$ cat src/rtl/button_pkg.sv
// Shared types for the button scheduler.
//   DEFAULT_N   : default number of buttons
//   det_state_t : per-button press/release detector states
//   arb_state_t : arbiter states
package button_pkg;

  localparam int DEFAULT_N = 4;

  typedef enum logic [1:0] {
    IDLE = 2'd0,
    HELD = 2'd1,
    REL  = 2'd2
  } det_state_t;

  typedef enum logic {
    ARB_IDLE  = 1'b0,
    ARB_OFFER = 1'b1
  } arb_state_t;

endpackage

$ cat src/rtl/button_scheduler_if.sv
// Command handshake between the scheduler (master) and its consumer (slave).
//   cmd_valid_o : command offered
//   cmd_id_o    : button index of the offered press
//   cmd_ready_i : consumer accepts the command this cycle
interface button_scheduler_if #(
  parameter int IDW = 2
) ();

  logic           cmd_valid_o;
  logic [IDW-1:0] cmd_id_o;
  logic           cmd_ready_i;

  modport master (output cmd_valid_o, output cmd_id_o, input cmd_ready_i);
  modport slave  (input cmd_valid_o, input cmd_id_o, output cmd_ready_i);

endinterface

$ cat src/rtl/button_edge.sv
// Press-then-release detector for one button.
//   clk, rst : clock, async active-low reset
//   b_i      : synchronized button level, 1 = pressed
//   press_o  : one-cycle pulse after a complete press/release
//
// state | meaning
// IDLE  | waiting for the button to go down
// HELD  | button down, waiting for release
// REL   | release seen; press_o high for this one cycle
module button_edge
  import button_pkg::*;
(
  input  logic clk,
  input  logic rst,
  input  logic b_i,
  output logic press_o
);

  det_state_t state_q, state_d;

  always_ff @(posedge clk or negedge rst) begin
    if (!rst) state_q <= IDLE;
    else      state_q <= state_d;
  end

  always_comb begin
    state_d = state_q;
    case (state_q)
      IDLE:    if (b_i)  state_d = HELD;
      HELD:    if (!b_i) state_d = REL;
      REL:     state_d = IDLE;
      default: state_d = IDLE;
    endcase
  end

  // Decoded straight from the state flop, so the pulse is glitch-free.
  assign press_o = (state_q == REL);

endmodule

$ cat src/rtl/button_scheduler.sv
// Serializes completed button presses into one command stream.
//   clk, rst   : clock, async active-low reset
//   b_i        : synchronized button levels
//   cmd        : valid/ready command port (master side)
//   pending_o  : per-button pending request flags
//   overrun_o  : sticky per-button overrun flags
//   clr_ovr_i  : synchronous clear of all overrun flags
//
// state     | meaning
// ARB_IDLE  | looking for a pending request to capture
// ARB_OFFER | command offered, held until cmd_ready_i
module button_scheduler
  import button_pkg::*;
#(
  parameter int N   = DEFAULT_N,
  parameter int IDW = $clog2(N)
) (
  input  logic                    clk,
  input  logic                    rst,
  input  logic [N-1:0]            b_i,
  button_scheduler_if.master      cmd,
  output logic [N-1:0]            pending_o,
  output logic [N-1:0]            overrun_o,
  input  logic                    clr_ovr_i
);

  logic [N-1:0]   press;
  logic [N-1:0]   pending_q, pending_d;
  logic [N-1:0]   overrun_q, overrun_d;
  logic [IDW-1:0] ptr_q, ptr_d;
  logic [IDW-1:0] id_q, id_d;
  arb_state_t     arb_q, arb_d;
  logic           cap;
  logic [IDW-1:0] cap_id;
  logic [N-1:0]   cap_mask;

  for (genvar k = 0; k < N; k++) begin : g_det
    button_edge u_edge (
      .clk     (clk),
      .rst     (rst),
      .b_i     (b_i[k]),
      .press_o (press[k])
    );
  end

  // First set bit starting at ptr, wrapping; the doubled vector makes the
  // rotation a plain shift.
  function automatic logic [IDW-1:0] rr_pick(input logic [N-1:0] req,
                                             input logic [IDW-1:0] ptr);
    logic [2*N-1:0] rot;
    logic           found;
    int             idx;
    rr_pick = '0;
    found   = 1'b0;
    rot     = {req, req} >> ptr;
    for (int i = 0; i < N; i++) begin
      if (!found && rot[i]) begin
        found = 1'b1;
        idx   = int'(ptr) + i;
        if (idx >= N) idx = idx - N;
        rr_pick = IDW'(idx);
      end
    end
  endfunction

  assign cap      = (arb_q == ARB_IDLE) && (|pending_q);
  assign cap_id   = rr_pick(pending_q, ptr_q);
  assign cap_mask = cap ? ({{(N-1){1'b0}}, 1'b1} << cap_id) : '0;

  always_comb begin
    // A new press beats a same-edge capture; a press onto an already
    // pending, uncaptured request is dropped and flagged.
    pending_d = (pending_q & ~cap_mask) | press;
    overrun_d = (press & pending_q & ~cap_mask) | (clr_ovr_i ? '0 : overrun_q);
  end

  always_comb begin
    arb_d = arb_q;
    id_d  = id_q;
    ptr_d = ptr_q;
    case (arb_q)
      ARB_IDLE: begin
        if (cap) begin
          id_d  = cap_id;
          arb_d = ARB_OFFER;
        end
      end
      ARB_OFFER: begin
        if (cmd.cmd_ready_i) begin
          ptr_d = (id_q == IDW'(N-1)) ? '0 : id_q + 1'b1;
          arb_d = ARB_IDLE;
        end
      end
      default: arb_d = ARB_IDLE;
    endcase
  end

  always_ff @(posedge clk or negedge rst) begin
    if (!rst) begin
      arb_q     <= ARB_IDLE;
      id_q      <= '0;
      ptr_q     <= '0;
      pending_q <= '0;
      overrun_q <= '0;
    end else begin
      arb_q     <= arb_d;
      id_q      <= id_d;
      ptr_q     <= ptr_d;
      pending_q <= pending_d;
      overrun_q <= overrun_d;
    end
  end

  assign cmd.cmd_valid_o = (arb_q == ARB_OFFER);
  assign cmd.cmd_id_o    = id_q;
  assign pending_o       = pending_q;
  assign overrun_o       = overrun_q;

endmodule
$ cat src/flat_wrapper.sv
// flat-port wrapper written by rule: the top's interface ports become plain ports
module button_scheduler_flat import button_pkg::*;
#(
  parameter int N   = DEFAULT_N,
  parameter int IDW = $clog2(N)
)
  (clk, rst, b_i, pending_o, overrun_o, clr_ovr_i, cmd_cmd_valid_o, cmd_cmd_id_o, cmd_cmd_ready_i);
  button_scheduler_if #(.IDW(IDW)) cmd_i ();
  input  logic clk;
  input  logic rst;
  input  logic [N-1:0] b_i;
  output logic [N-1:0] pending_o;
  output logic [N-1:0] overrun_o;
  input  logic clr_ovr_i;
  output wire logic [$bits(cmd_i.cmd_valid_o)-1:0] cmd_cmd_valid_o;
  output wire logic [$bits(cmd_i.cmd_id_o)-1:0] cmd_cmd_id_o;
  input wire logic [$bits(cmd_i.cmd_ready_i)-1:0] cmd_cmd_ready_i;
  assign cmd_cmd_valid_o = cmd_i.cmd_valid_o;
  assign cmd_cmd_id_o = cmd_i.cmd_id_o;
  assign cmd_i.cmd_ready_i = cmd_cmd_ready_i;
  button_scheduler #(.N(N), .IDW(IDW)) u_core (.clk(clk), .rst(rst), .b_i(b_i), .cmd(cmd_i), .pending_o(pending_o), .overrun_o(overrun_o), .clr_ovr_i(clr_ovr_i));
endmodule
$ cat config.mk
export PLATFORM = ihp-sg13g2
export DESIGN_NAME = button_scheduler_flat
export DESIGN_NICKNAME = d
export VERILOG_FILES = /design/src/rtl/button_pkg.sv /design/src/rtl/button_scheduler_if.sv /design/src/rtl/button_edge.sv /design/src/rtl/button_scheduler.sv /design/src/flat_wrapper.sv
export SDC_FILE = /design/constraint.sdc
export NUM_CORES = 1
export LEC_CHECK = 0
export ABC_AREA = 1
export BUFFER_PORTS_ARGS = -buffer_cell sg13g2_buf_2
export CORE_MARGIN = 24
export CORE_UTILIZATION = 50
export CTS_BUF_LIST = sg13g2_buf_16
export CTS_CLUSTER_SIZE = 4
export DETAILED_ROUTE_END_ITERATION = 10
export GPL_TIMING_DRIVEN = 1
export PLACE_DENSITY = 0.82
export SYNTH_ARGS = -nofsm -noshare
export SYNTH_HDL_FRONTEND = slang
export SYNTH_SLANG_ARGS = --single-unit
export TNS_END_PERCENT = 5
$ cat constraint.sdc
create_clock -name clk -period 0.95 [get_ports clk]
set_clock_uncertainty 0.05 [all_clocks]
set_input_delay 0.0475 -clock clk [delete_from_list [all_inputs] [get_ports clk]]
set_output_delay 0.0475 -clock clk [all_outputs]
set_load 0.03 [all_outputs]
==> run metrics, run 1 <==
Yosys cell types 18; drt pass-1 iters 4; RD Place Congestion 0.4933; Routed Antenna Nets 0; Synthesis Warnings 1; DR iter-0 viols 78; Synth Flop Type dfrbpq_1; Flop pwr share a little under two fifths; I/O Buffers 18; reg2reg start u_core.ptr_q[0]; Hold Crit Endpoint u_core.ptr_q[0]; GRT overflow 0; Final period util 122.2%; # clock sinks 21; Pleak 89.76 nW; Sw Pwr approximately 1.5 mW; Cell Area, Synth between 0.002 and 0.0025 mm^2; Final WS setup -0.2112 ns; DP Cell Count between 150 and 200; Cell Rows 16; CTS Buffer Depth 2; slowest CP cell dfrbpq_2; Final Hold Viols 0; Hold Crit Class in2reg; RSZ-0062 raised after global routing true; failing checks setup timing; WL/cell between 15 and 20 um; vias in the first global route 999; initial antenna violation count 0; CP Max Fanout 8; first-pass GRT wire length 6.199 mm; Syn Inst Count ~130; Worst setup SP type register; most frequent cells in the layout nand2_1 (29), buf_2 (22), buf_1 (21); CP Class reg2reg; CP Buf/Inv Count 2; Initial Util between 50% and 60%; layout cell share with drive strength beyond 1 35.11%; max-slew violation count 0; final std cells w/o fill approximately 190; worst vdd rail ir drop between 20 and 25 mV; Worst setup startpoint u_core.ptr_q[0]; Die Ht ~110 um; largest net degree at the start of global routing 9; sequential cell area fraction in the yosys report between 50% and 60%; Yosys reg bits 21; Avg Inst Size Synth 15.12 um^2; switch share between 30% and 40%; R2R setup slack -0.21 ns; final core occ 70.64%; Least-Margin Pin Slew 0.2596 ns; worst skew pair latency around 0.13 ns; Metal2 WL ~2.1 mm; top layer in use Metal5; critical path arrival 1.13 ns; final setup violation count 10; cell mode on critical path nand2_1; reg2reg end u_core.pending_o[0]; max-fanout violation count 0; crit end category register; Overall Global Routing Usage under 10%; most common cell after layout, fill and taps aside nand2_1; crit path cell chain buf_2 > xnor2_1 > inv_1 > nand3_1 > nand2_1 > nor3_2 > nand2_1 > nand2_1 > nand2b_2; Pwr Density about 1700 mW/mm^2; # diodes 0; syn nets between 100 and 150; critical path's top delay family simple AND/OR/NAND/NOR gates; worst rel slew slack 89.65%; hold path depth 3; internal power a little over 3 mW; Layout fillers about 190; part of the power in combinational logic between 30% and 40%; Clock power frac between 20% and 30%; number of max-cap violations 0; die width between 100 and 150 um; Crit path largest cell delay approximately 0.26 ns; routed vias about 970; post-route minimum period 1.161 ns; Metal4 wire length approximately 140 um; DRC errors left 0; clock-pin slew of the registers on the worst-case setup and hold paths 0.02 ns; Tap Cells 0; Num CTS Buffers 5; CTS tree done; hpwl dp roughly 2.9 mm; outcome finished with violations; H-tree level count 2; Worst Min Path Start cmd_cmd_ready_i; Area growth, synth to finish 33.57%; Fmax ~860 MHz; full die area between 0.01 and 0.015 mm^2; layout net count approximately 200; Metal3 routed WL approximately 1.4 mm; Root Driver buf_16; vias per inst roughly 5.2; worst path required time just over 0.9 ns; io pins 19; R2R depth 9; core area between 0.003 and 0.004 mm^2; final wirelength between 3 and 4 mm
## what timing repair did
| item | in CTS | in global routing |
|---|---|---|
| pin swaps | 3 | 4 |
| endpoints found under the hold margin | 4 | 0 |
| gates resized for setup | 7 | 5 |
| hold buffers | 4 | 0 |
| setup buffers | 0 | 1 |
| setup endpoints to repair | 10 | 10 |
## sequential cells by signal (all words and copies together), names as in the netlist
name                         flops
u_core.overrun_o                 4
u_core.cmd.cmd_id_o              2
u_core.g_det.u_edge.state_q      8
u_core.ptr_q                     2
u_core.pending_o                 4
u_core.cmd.cmd_valid_o           1
## per-layer routing
metal,up-vias,track usage (%)
Metal5,-,0
Metal4,3,0.07672
Metal3,21,6.579
Metal2,405,12.39
Metal1,542,-
## power groups by stage
stage                     Combinational, mW  Clock [mW]  Sequential (mW)
after floorplan                        1.03           0             1.82
after global placement                 1.58           0             1.70
after detailed placement               1.64           0             1.71
after CTS                              1.74        1.07             1.70
after global routing                   2.00        1.10             1.73
final                                  1.81        1.05             1.70
## through the flow
| step | setup TNS [ns] | cell area, um^2 | setup WS [ns] | hold WS, ns | power [mW] |
|---|---|---|---|---|---|
| 2_1_floorplan | -0.5072 | 2048 | -0.06677 | 0.05564 | 2.844 |
| 3_3_place_gp | -1.171 | 2344 | -0.1513 | 0.1202 | 3.273 |
| 3_5_place_dp | -1.463 | 2344 | -0.1955 | 0.1254 | 3.343 |
| 4_1_cts | -1.707 | 2680 | -0.1923 | 0.06711 | 4.503 |
| 5_1_grt | -2.893 | 2707 | -0.3152 | 0.09640 | 4.832 |
| 6_report | -1.909 | 2707 | -0.2112 | 0.07994 | 4.555 |
## how the worst max path moves through the flow
| stage | to | slack (ns) | cells after the start |
|---|---|---|---|
| 3_5_place_dp | u_core.overrun_o[2] | -0.20 | 9 |
| 2_1_floorplan | u_core.pending_o[0] | -0.07 | 13 |
| 4_1_cts | u_core.overrun_o[2] | -0.19 | 10 |
| 5_1_grt | u_core.overrun_o[0] | -0.32 | 9 |
| 3_3_place_gp | u_core.overrun_o[3] | -0.15 | 9 |
| 6_report | u_core.pending_o[0] | -0.21 | 9 |
## tightest hold or removal path, delay by kind of cell
kind,cells,cell delay (ns)
compound gates,1,0.06
buf+inv,1,0.06
simple gates,1,0.06
## area by class of cell
| cell class | instances | area, um^2 | area share [%] |
|---|---|---|---|
| sequential | 21 | 1038 | 38.34 |
| clock buffer | 5 | 226.8 | 8.378 |
| inverter | 19 | 119.8 | 4.424 |
| multi-input combinational | 93 | 889.1 | 32.84 |
| timing repair buffer | 47 | 417.3 | 15.42 |
| clock inverter | 3 | 16.33 | 0.6032 |
## Yosys cell counts, types with 2 or more instances
cell type	number	area, um^2
inv_1	17	92.53
nor2_2	3	32.66
nor2_1	3	21.77
nand2_1	38	275.8
nor3_1	4	36.29
a21oi_1	6	54.43
nand2b_2	4	58.06
nor2b_1	6	54.43
nand3_1	14	127.0
dfrbpq_1	21	1029
nand2_2	10	108.9
xnor2_1	2	29.03
## cell families after synthesis
kind of cell | Yosys count | synth area share, %
AND/OR/NAND/NOR | 84 | 36.62
flip-flops | 21 | 50.76
buffers and inverters | 20 | 8.057
AO/OA/AOI/OAI | 7 | 3.133
XOR/XNOR | 2 | 1.432
No activity file was read; power rests on OpenSTA's default activity.
==> run 2, diff against run 1 <==
--- a/config.mk
+++ b/config.mk
@@ -14,6 +14,7 @@
 export DETAILED_ROUTE_END_ITERATION = 10
 export GPL_TIMING_DRIVEN = 1
 export PLACE_DENSITY = 0.82
+export RECOVER_POWER = 25
 export SYNTH_ARGS = -nofsm -noshare
 export SYNTH_HDL_FRONTEND = slang
 export SYNTH_SLANG_ARGS = --single-unit
==> run 2 against run 1 <==
The run still ends with setup timing unresolved; sequential power about the same; cell area is 0.13% lower; global-route usage unchanged; via count is 0.10% lower; flip-flop and latch count did not move; sequential share of layout area up 0.051 points; critical path type unchanged; critical endpoint unchanged.
==> run metrics, run 2 (synthesis gave the netlist of run 1 again) <==
Pwr Density 1685 mW/mm^2 (was 1683 mW/mm^2); cell mode on critical path nand2_1 (unchanged); layout cell share with drive strength beyond 1 34.04% (was 35.11%); RSZ-0062 raised after global routing true (unchanged); post-route minimum period 1.162 ns (was 1.161 ns); number of max-cap violations 0 (unchanged); largest net degree at the start of global routing 9 (unchanged); Largest Register u_core.g_det.u_edge.state_q (unchanged); initial antenna violation count 0 (unchanged); Least-Margin Pin Slew 0.2595 ns (was 0.2596 ns); Fmax 860.7 MHz (was 861.2 MHz); crit path cell chain buf_2 > xnor2_1 > inv_1 > nand3_1 > nand2_1 > nor3_2 > nand2_1 > nand2_1 > nand2b_2 (unchanged); outcome finished with violations (unchanged); part of the power in combinational logic 39.6% (about the same); H-tree level count 2 (unchanged); max-slew violation count 0 (unchanged); final std cells w/o fill 188 (unchanged); Clock power frac 23.0% (about the same); Sw Pwr 1.531 mW (was 1.529 mW); Root Driver buf_16 (unchanged); slowest CP cell dfrbpq_2 (unchanged); RD Place Congestion 0.4933 (unchanged); Worst Min Path Start cmd_cmd_ready_i (unchanged); Hold Crit Class in2reg (unchanged); final core occ 70.55% (was 70.64%); core area 0.003832 mm^2 (unchanged); drt pass-1 iters 4 (unchanged); critical path arrival 1.13 ns (about the same); worst path required time 0.92 ns (about the same); DP Cell Count 175 (unchanged); max-fanout violation count 0 (unchanged); hold path depth 3 (unchanged); Routed Antenna Nets 0 (unchanged); CTS Buffer Depth 2 (unchanged); clock-pin slew of the registers on the worst-case setup and hold paths 0.02 ns (about the same); # diodes 0 (unchanged); Crit path largest cell delay 0.26 ns (about the same); die width 111.7 um (unchanged); worst skew pair latency 0.13 ns (about the same); failing checks setup timing (unchanged); layout net count 195 (unchanged); vias per inst 5.160 (was 5.165); Flop pwr share 37.3% (was 37.4%); routed vias 970 (was 971); Overall Global Routing Usage 4.580% (unchanged); Final WS setup -0.2119 ns (was -0.2112 ns); Die Ht 111.7 um (unchanged); worst vdd rail ir drop 21.73 mV (was 21.67 mV); CP Max Fanout 8 (unchanged); Final Power 4.557 mW (was 4.555 mW); most common cell after layout, fill and taps aside nand2_1 (unchanged); I/O Buffers 18 (unchanged); critical path's top delay family simple AND/OR/NAND/NOR gates (unchanged); hpwl dp 2.894 mm (unchanged); Cell Rows 16 (unchanged); GRT overflow 0 (unchanged); crit end category register (unchanged); vias in the first global route 999 (unchanged); Largest register FFs 8 (unchanged); final wirelength 3.709 mm (was 3.718 mm); first-pass GRT wire length 6.199 mm (unchanged); # clock sinks 21 (unchanged); R2R depth 9 (unchanged); io pins 19 (unchanged); Hold Crit Endpoint u_core.ptr_q[0] (unchanged); reg2reg start u_core.ptr_q[0] (unchanged); Final Hold Viols 0 (unchanged); worst rel slew slack 89.65% (about the same); internal power 3.025 mW (was 3.026 mW); switch share 33.61% (was 33.57%); DRC errors left 0 (unchanged); CTS tree done (unchanged); most frequent cells in the layout nand2_1 (29), buf_1 (23), buf_2 (20) (was nand2_1 (29), buf_2 (22), buf_1 (21)); Worst setup startpoint u_core.ptr_q[0] (unchanged); final setup violation count 10 (unchanged); CP Class reg2reg (unchanged); Tap Cells 0 (unchanged); reg2reg end u_core.pending_o[0] (unchanged); R2R setup slack -0.21 ns (about the same); Area growth, synth to finish 33.39% (was 33.57%); CP Buf/Inv Count 2 (unchanged); Initial Util 52.89% (unchanged); Final period util 122.3% (was 122.2%); Worst setup SP type register (unchanged); Pleak 90.01 nW (was 89.76 nW); WL/cell 19.73 um (was 19.78 um); Num CTS Buffers 5 (unchanged); DR iter-0 viols 78 (unchanged); full die area 0.01247 mm^2 (unchanged); Setup WS pre-CTS -0.1955 ns (unchanged)
-- run 2: changes by cell type in the layout (fill, tap and decap cells not counted) --
cell and change:
buf_1 +2, buf_2 -2
-- run 2: worst max-delay path by stage --
stage                     endpoint  slack [ns]  depth (start not counted)
4_1_cts        u_core.overrun_o[2]       -0.19                         10
5_1_grt        u_core.overrun_o[0]       -0.32                          9
3_3_place_gp   u_core.overrun_o[3]       -0.15                          9
6_report       u_core.pending_o[0]       -0.21                          9
2_1_floorplan  u_core.pending_o[0]       -0.07                         13
3_5_place_dp   u_core.overrun_o[2]       -0.20                          9
-- run 2: per-stage QoR --
step / area (um^2) / hold slack [ns] / TNS (ns)
3_5_place_dp: 2344 / 0.1254 / -1.463
3_3_place_gp: 2344 / 0.1202 / -1.171
2_1_floorplan: 2048 / 0.05564 / -0.5072
6_report: 2703 / 0.08000 / -1.914
4_1_cts: 2680 / 0.06711 / -1.707
5_1_grt: 2703 / 0.09640 / -2.893
-- run 2: area by class of cell --
cell class	instances	area, um^2
clock buffers	5	226.8
clock inverters	3	16.33
fillers	186	1129
inverters	19	119.8
multi-input cells	93	889.1
flip-flops and latches	21	1038
repair buffers	47	413.7
-- run 2: tightest hold or removal path: cells and delay by family --
kind	cells	cell delay [ns]
buf+inv	1	0.06
simple gates	1	0.06
compound gates	1	0.06
-- run 2: power groups by stage --
stage,Clock (mW),Combinational [mW],Sequential [mW]
floorplan,0,1.03,1.82
global placement,0,1.58,1.70
detailed placement,0,1.64,1.71
CTS,1.07,1.74,1.70
global route,1.10,2.00,1.73
finish,1.05,1.81,1.70
-- run 2: layer usage --
layer / vias up / track usage, % / routed length [um]
Metal1: 544 / - / -
Metal2: 404 / 12.39 / 2128
Metal3: 20 / 6.579 / 1437
Metal4: 2 / 0.07672 / 135
Metal5: - / 0 / 8
-- run 2: timing repair --
action,4_1_cts,5_1_grt
setup endpoints to repair,10,10
gates resized for setup,7,5
pin swaps,3,4
hold buffers,4,0
cloned,0,0
setup buffers,0,1
endpoints found under the hold margin,4,0
==> run 3, diff against run 2 <==
--- a/config.mk
+++ b/config.mk
@@ -17,5 +17,6 @@
 export RECOVER_POWER = 25
 export SYNTH_ARGS = -nofsm -noshare
 export SYNTH_HDL_FRONTEND = slang
+export SYNTH_HIERARCHICAL = 1
 export SYNTH_SLANG_ARGS = --single-unit
 export TNS_END_PERCENT = 5
==> run 3 against run 2 <==
The run still ends with setup timing unresolved; largest cell class unchanged; sequential share of layout area down 0.66 points; power rose by 2.5%; critical endpoint is now u_core/overrun_o[2]; maximum frequency shrank 4.9%; setup slack lost 0.059 ns; largest power group unchanged; die area rose by 1.2%; global-route usage is 0.41 points higher.
==> run metrics, run 3 <==
Syn Inst Count 127 (was 134); placed cell areas 0.002386 mm^2 (was 0.002344 mm^2); RSZ-0062 raised after global routing true (unchanged); max-fanout violation count 0 (unchanged); Worst setup startpoint u_core/ptr_q[0] (was u_core.ptr_q[0]); largest net degree at the start of global routing 9 (unchanged); WL/cell 22.79 um (was 19.73 um); Worst setup SP type register (unchanged); final wirelength 4.080 mm (was 3.709 mm); routed vias 1026 (was 970); slowest CP cell dfrbpq_2 (unchanged); layout cell share with drive strength beyond 1 45.25% (was 34.04%); vias in the first global route 1081 (was 999); Avg Inst Size Synth 16.30 um^2 (was 15.12 um^2); Synth Flop Type dfrbpq_1 (unchanged); post-route minimum period 1.221 ns (was 1.162 ns); total negative slack -2.437 ns (was -1.914 ns); worst vdd rail ir drop 12.45 mV (was 21.73 mV); Initial Util 53.22% (was 52.89%); Pwr Density 1697 mW/mm^2 (was 1685 mW/mm^2); CTS Buffer Depth 2 (unchanged); core area 0.003890 mm^2 (was 0.003832 mm^2); Yosys cell types 21 (was 18); R2R depth 9 (unchanged); cell mode on critical path nand3_1 (was nand2_1); count leader, synth nand2_1 (unchanged); # diodes 0 (unchanged); Die Ht 112.3 um (was 111.7 um); Area growth, synth to finish 32.87% (was 33.39%); # clock sinks 21 (unchanged); GRT overflow 0 (unchanged); final setup violation count 10 (unchanged); crit end category register (unchanged); layout net count 186 (was 195); syn nets 135 (was 142); Final Hold Viols 0 (unchanged); Tap Cells 0 (unchanged); Routed Antenna Nets 0 (unchanged); Hold Crit Class in2reg (unchanged); design area 0.002751 mm^2 (was 0.002703 mm^2); post-synth top area share 49.69% (was 50.76%); first-pass GRT wire length 6.696 mm (was 6.199 mm); Multi-input gate area 988.8 um^2 (was 889.1 um^2); full die area 0.01262 mm^2 (was 0.01247 mm^2); Setup crit end u_core/overrun_o[2] (was u_core.pending_o[0]); most common cell after layout, fill and taps aside nand2_1 (unchanged); DR iter-0 viols 104 (was 78); crit path cell chain inv_8 > nand2_2 > a21oi_2 > nor2_2 > nand4_1 > nand3_1 > nand3_1 > nand3_1 > nand2_1 (was buf_2 > xnor2_1 > inv_1 > nand3_1 > nand2_1 > nor3_2 > nand2_1 > nand2_1 > nand2b_2); Synthesis Warnings 8 (was 1); CP Class reg2reg (unchanged); CTS tree done (unchanged); hpwl dp 3.018 mm (was 2.894 mm); I/O Buffers 18 (unchanged); sequential cell area fraction in the yosys report 49.69% (was 50.76%); top cells by count, synth nand2_1 (24), dfrbpq_1 (21), nand3_1 (13) (was nand2_1 (38), dfrbpq_1 (21), inv_1 (17)); Least-Margin Pin Slew 0.2267 ns (was 0.2595 ns); reg2reg end u_core/overrun_o[2] (was u_core.pending_o[0]); largest area contributor in the netlist dfrbpq_1 (unchanged); CP Max Fanout 7 (was 8); Crit path largest cell delay 0.25 ns (was 0.26 ns); vias per inst 5.732 (was 5.160); Pleak 93.81 nW (was 90.01 nW); outcome finished with violations (unchanged); Fmax 818.8 MHz (was 860.7 MHz); reg2reg start u_core/ptr_q[0] (was u_core.ptr_q[0]); R2R setup slack -0.27 ns (was -0.21 ns); Layout fillers 180 (was 186); Worst Min Path Start cmd_cmd_ready_i (unchanged); Cell Area, Synth 0.002070 mm^2 (was 0.002027 mm^2); Overall Global Routing Usage 4.994% (was 4.580%); Largest register FFs 8 (unchanged); DRC errors left 0 (unchanged); top post-synthesis cells by area dfrbpq_1 (50%), nand2_1 (8.4%), nand2_2 (6.3%) (was dfrbpq_1 (51%), nand2_1 (14%), nand3_1 (6.3%)); worst skew pair latency 0.13 ns (about the same); final hold slack 0.08110 ns (was 0.08000 ns); clock-pin slew of the registers on the worst-case setup and hold paths 0.02 ns (about the same); Yosys reg bits 21 (unchanged); initial antenna violation count 0 (unchanged); Final WS setup -0.2713 ns (was -0.2119 ns); number of max-cap violations 0 (unchanged); Cell Rows 16 (unchanged); RD Place Congestion 0.4794 (was 0.4933); max-slew violation count 0 (unchanged); drt pass-1 iters 4 (unchanged); FF/Latch Area 0.001038 mm^2 (unchanged); H-tree level count 2 (unchanged); io pins 19 (unchanged); Final period util 128.6% (was 122.3%); worst path required time 0.91 ns (was 0.92 ns); most frequent cells in the layout nand2_1 (22), buf_1 (20), buf_2 (19) (was nand2_1 (29), buf_1 (23), buf_2 (20)); failing checks setup timing (unchanged); Largest Register u_core/g_det.u_edge/state_q (was u_core.g_det.u_edge.state_q); Num CTS Buffers 5 (unchanged); die width 112.3 um (was 111.7 um); worst rel slew slack 90.96% (was 89.65%); critical path arrival 1.18 ns (was 1.13 ns); Root Driver buf_16 (unchanged)
-- run 3: repair_timing --
action                                  4_1_cts  5_1_grt
setup buffers                                 2        2
resized for setup                             2        4
hold buffers                                  4        0
endpoints found under the hold margin         4        0
pin swaps                                     3        4
endpoints found under the setup margin       10       11
-- run 3: worst max-delay path, delay by kind of cell (launching register included) --
family	cells	cell delay (ns)
AO/OA/AOI/OAI	1	0.07
AND/OR/NAND/NOR	7	0.67
buffers and inverters	1	0.05
flip-flops	1	0.25
-- run 3: worst min-delay path by stage --
stage / to / slack [ns] / depth (start not counted)
3_5_place_dp: u_core/g_det[0].u_edge/state_q[1] / 0.13 / 2
5_1_grt: u_core/ptr_q[0] / 0.11 / 3
3_3_place_gp: u_core/g_det[1].u_edge/state_q[1] / 0.12 / 2
6_report: u_core/ptr_q[0] / 0.08 / 3
2_1_floorplan: u_core/g_det[0].u_edge/state_q[1] / 0.05 / 1
4_1_cts: u_core/ptr_q[0] / 0.08 / 3
-- run 3: per-layer routing --
layer	up-vias	global-route usage [%]	wire length [um]
Metal2	453	14.15	2438
Metal1	530	-	-
Metal3	43	6.642	1426
Metal4	0	0.1526	216
Metal5	-	0	0
-- run 3: cell type report --
type                    instances  share of cell area (%)
repair buffers                 44                   14.45
inverters                      11                   3.034
flip-flops and latches         21                   37.73
multi-input cells              95                   35.95
clock inverters                 3                  0.5937
clock buffers                   5                   8.245
-- run 3: cell families (layout without fill, tap and decap cells) --
kind of cell / count (synthesis) / count (layout) / share of synthesized area, %
AO/OA/AOI/OAI: 8 / 8 / 4.032
XOR/XNOR: 2 / 2 / 1.402
AND/OR/NAND/NOR: 85 / 85 / 40.84
buffers and inverters: 11 / 63 / 4.032
flip-flops: 21 / 21 / 49.69
-- run 3: per-stage QoR --
stage               setup slack (ns)  total power [mW]  cells  utilization [%]
floorplan                    -0.1141             2.850    127                -
global placement             -0.1861             3.363    163            61.33
detailed placement           -0.2459             3.433    163            61.33
CTS                          -0.2440             4.589    177            69.87
global route                 -0.3794             4.940    179            70.71
finish                       -0.2713             4.669    179            70.71
-- run 3: power by group --
group | switching, mW | internal [mW] | total [mW]
Clock | 0.286 | 0.775 | 1.06
Combinational | 1.18 | 0.738 | 1.91
Sequential | 0.175 | 1.52 | 1.69
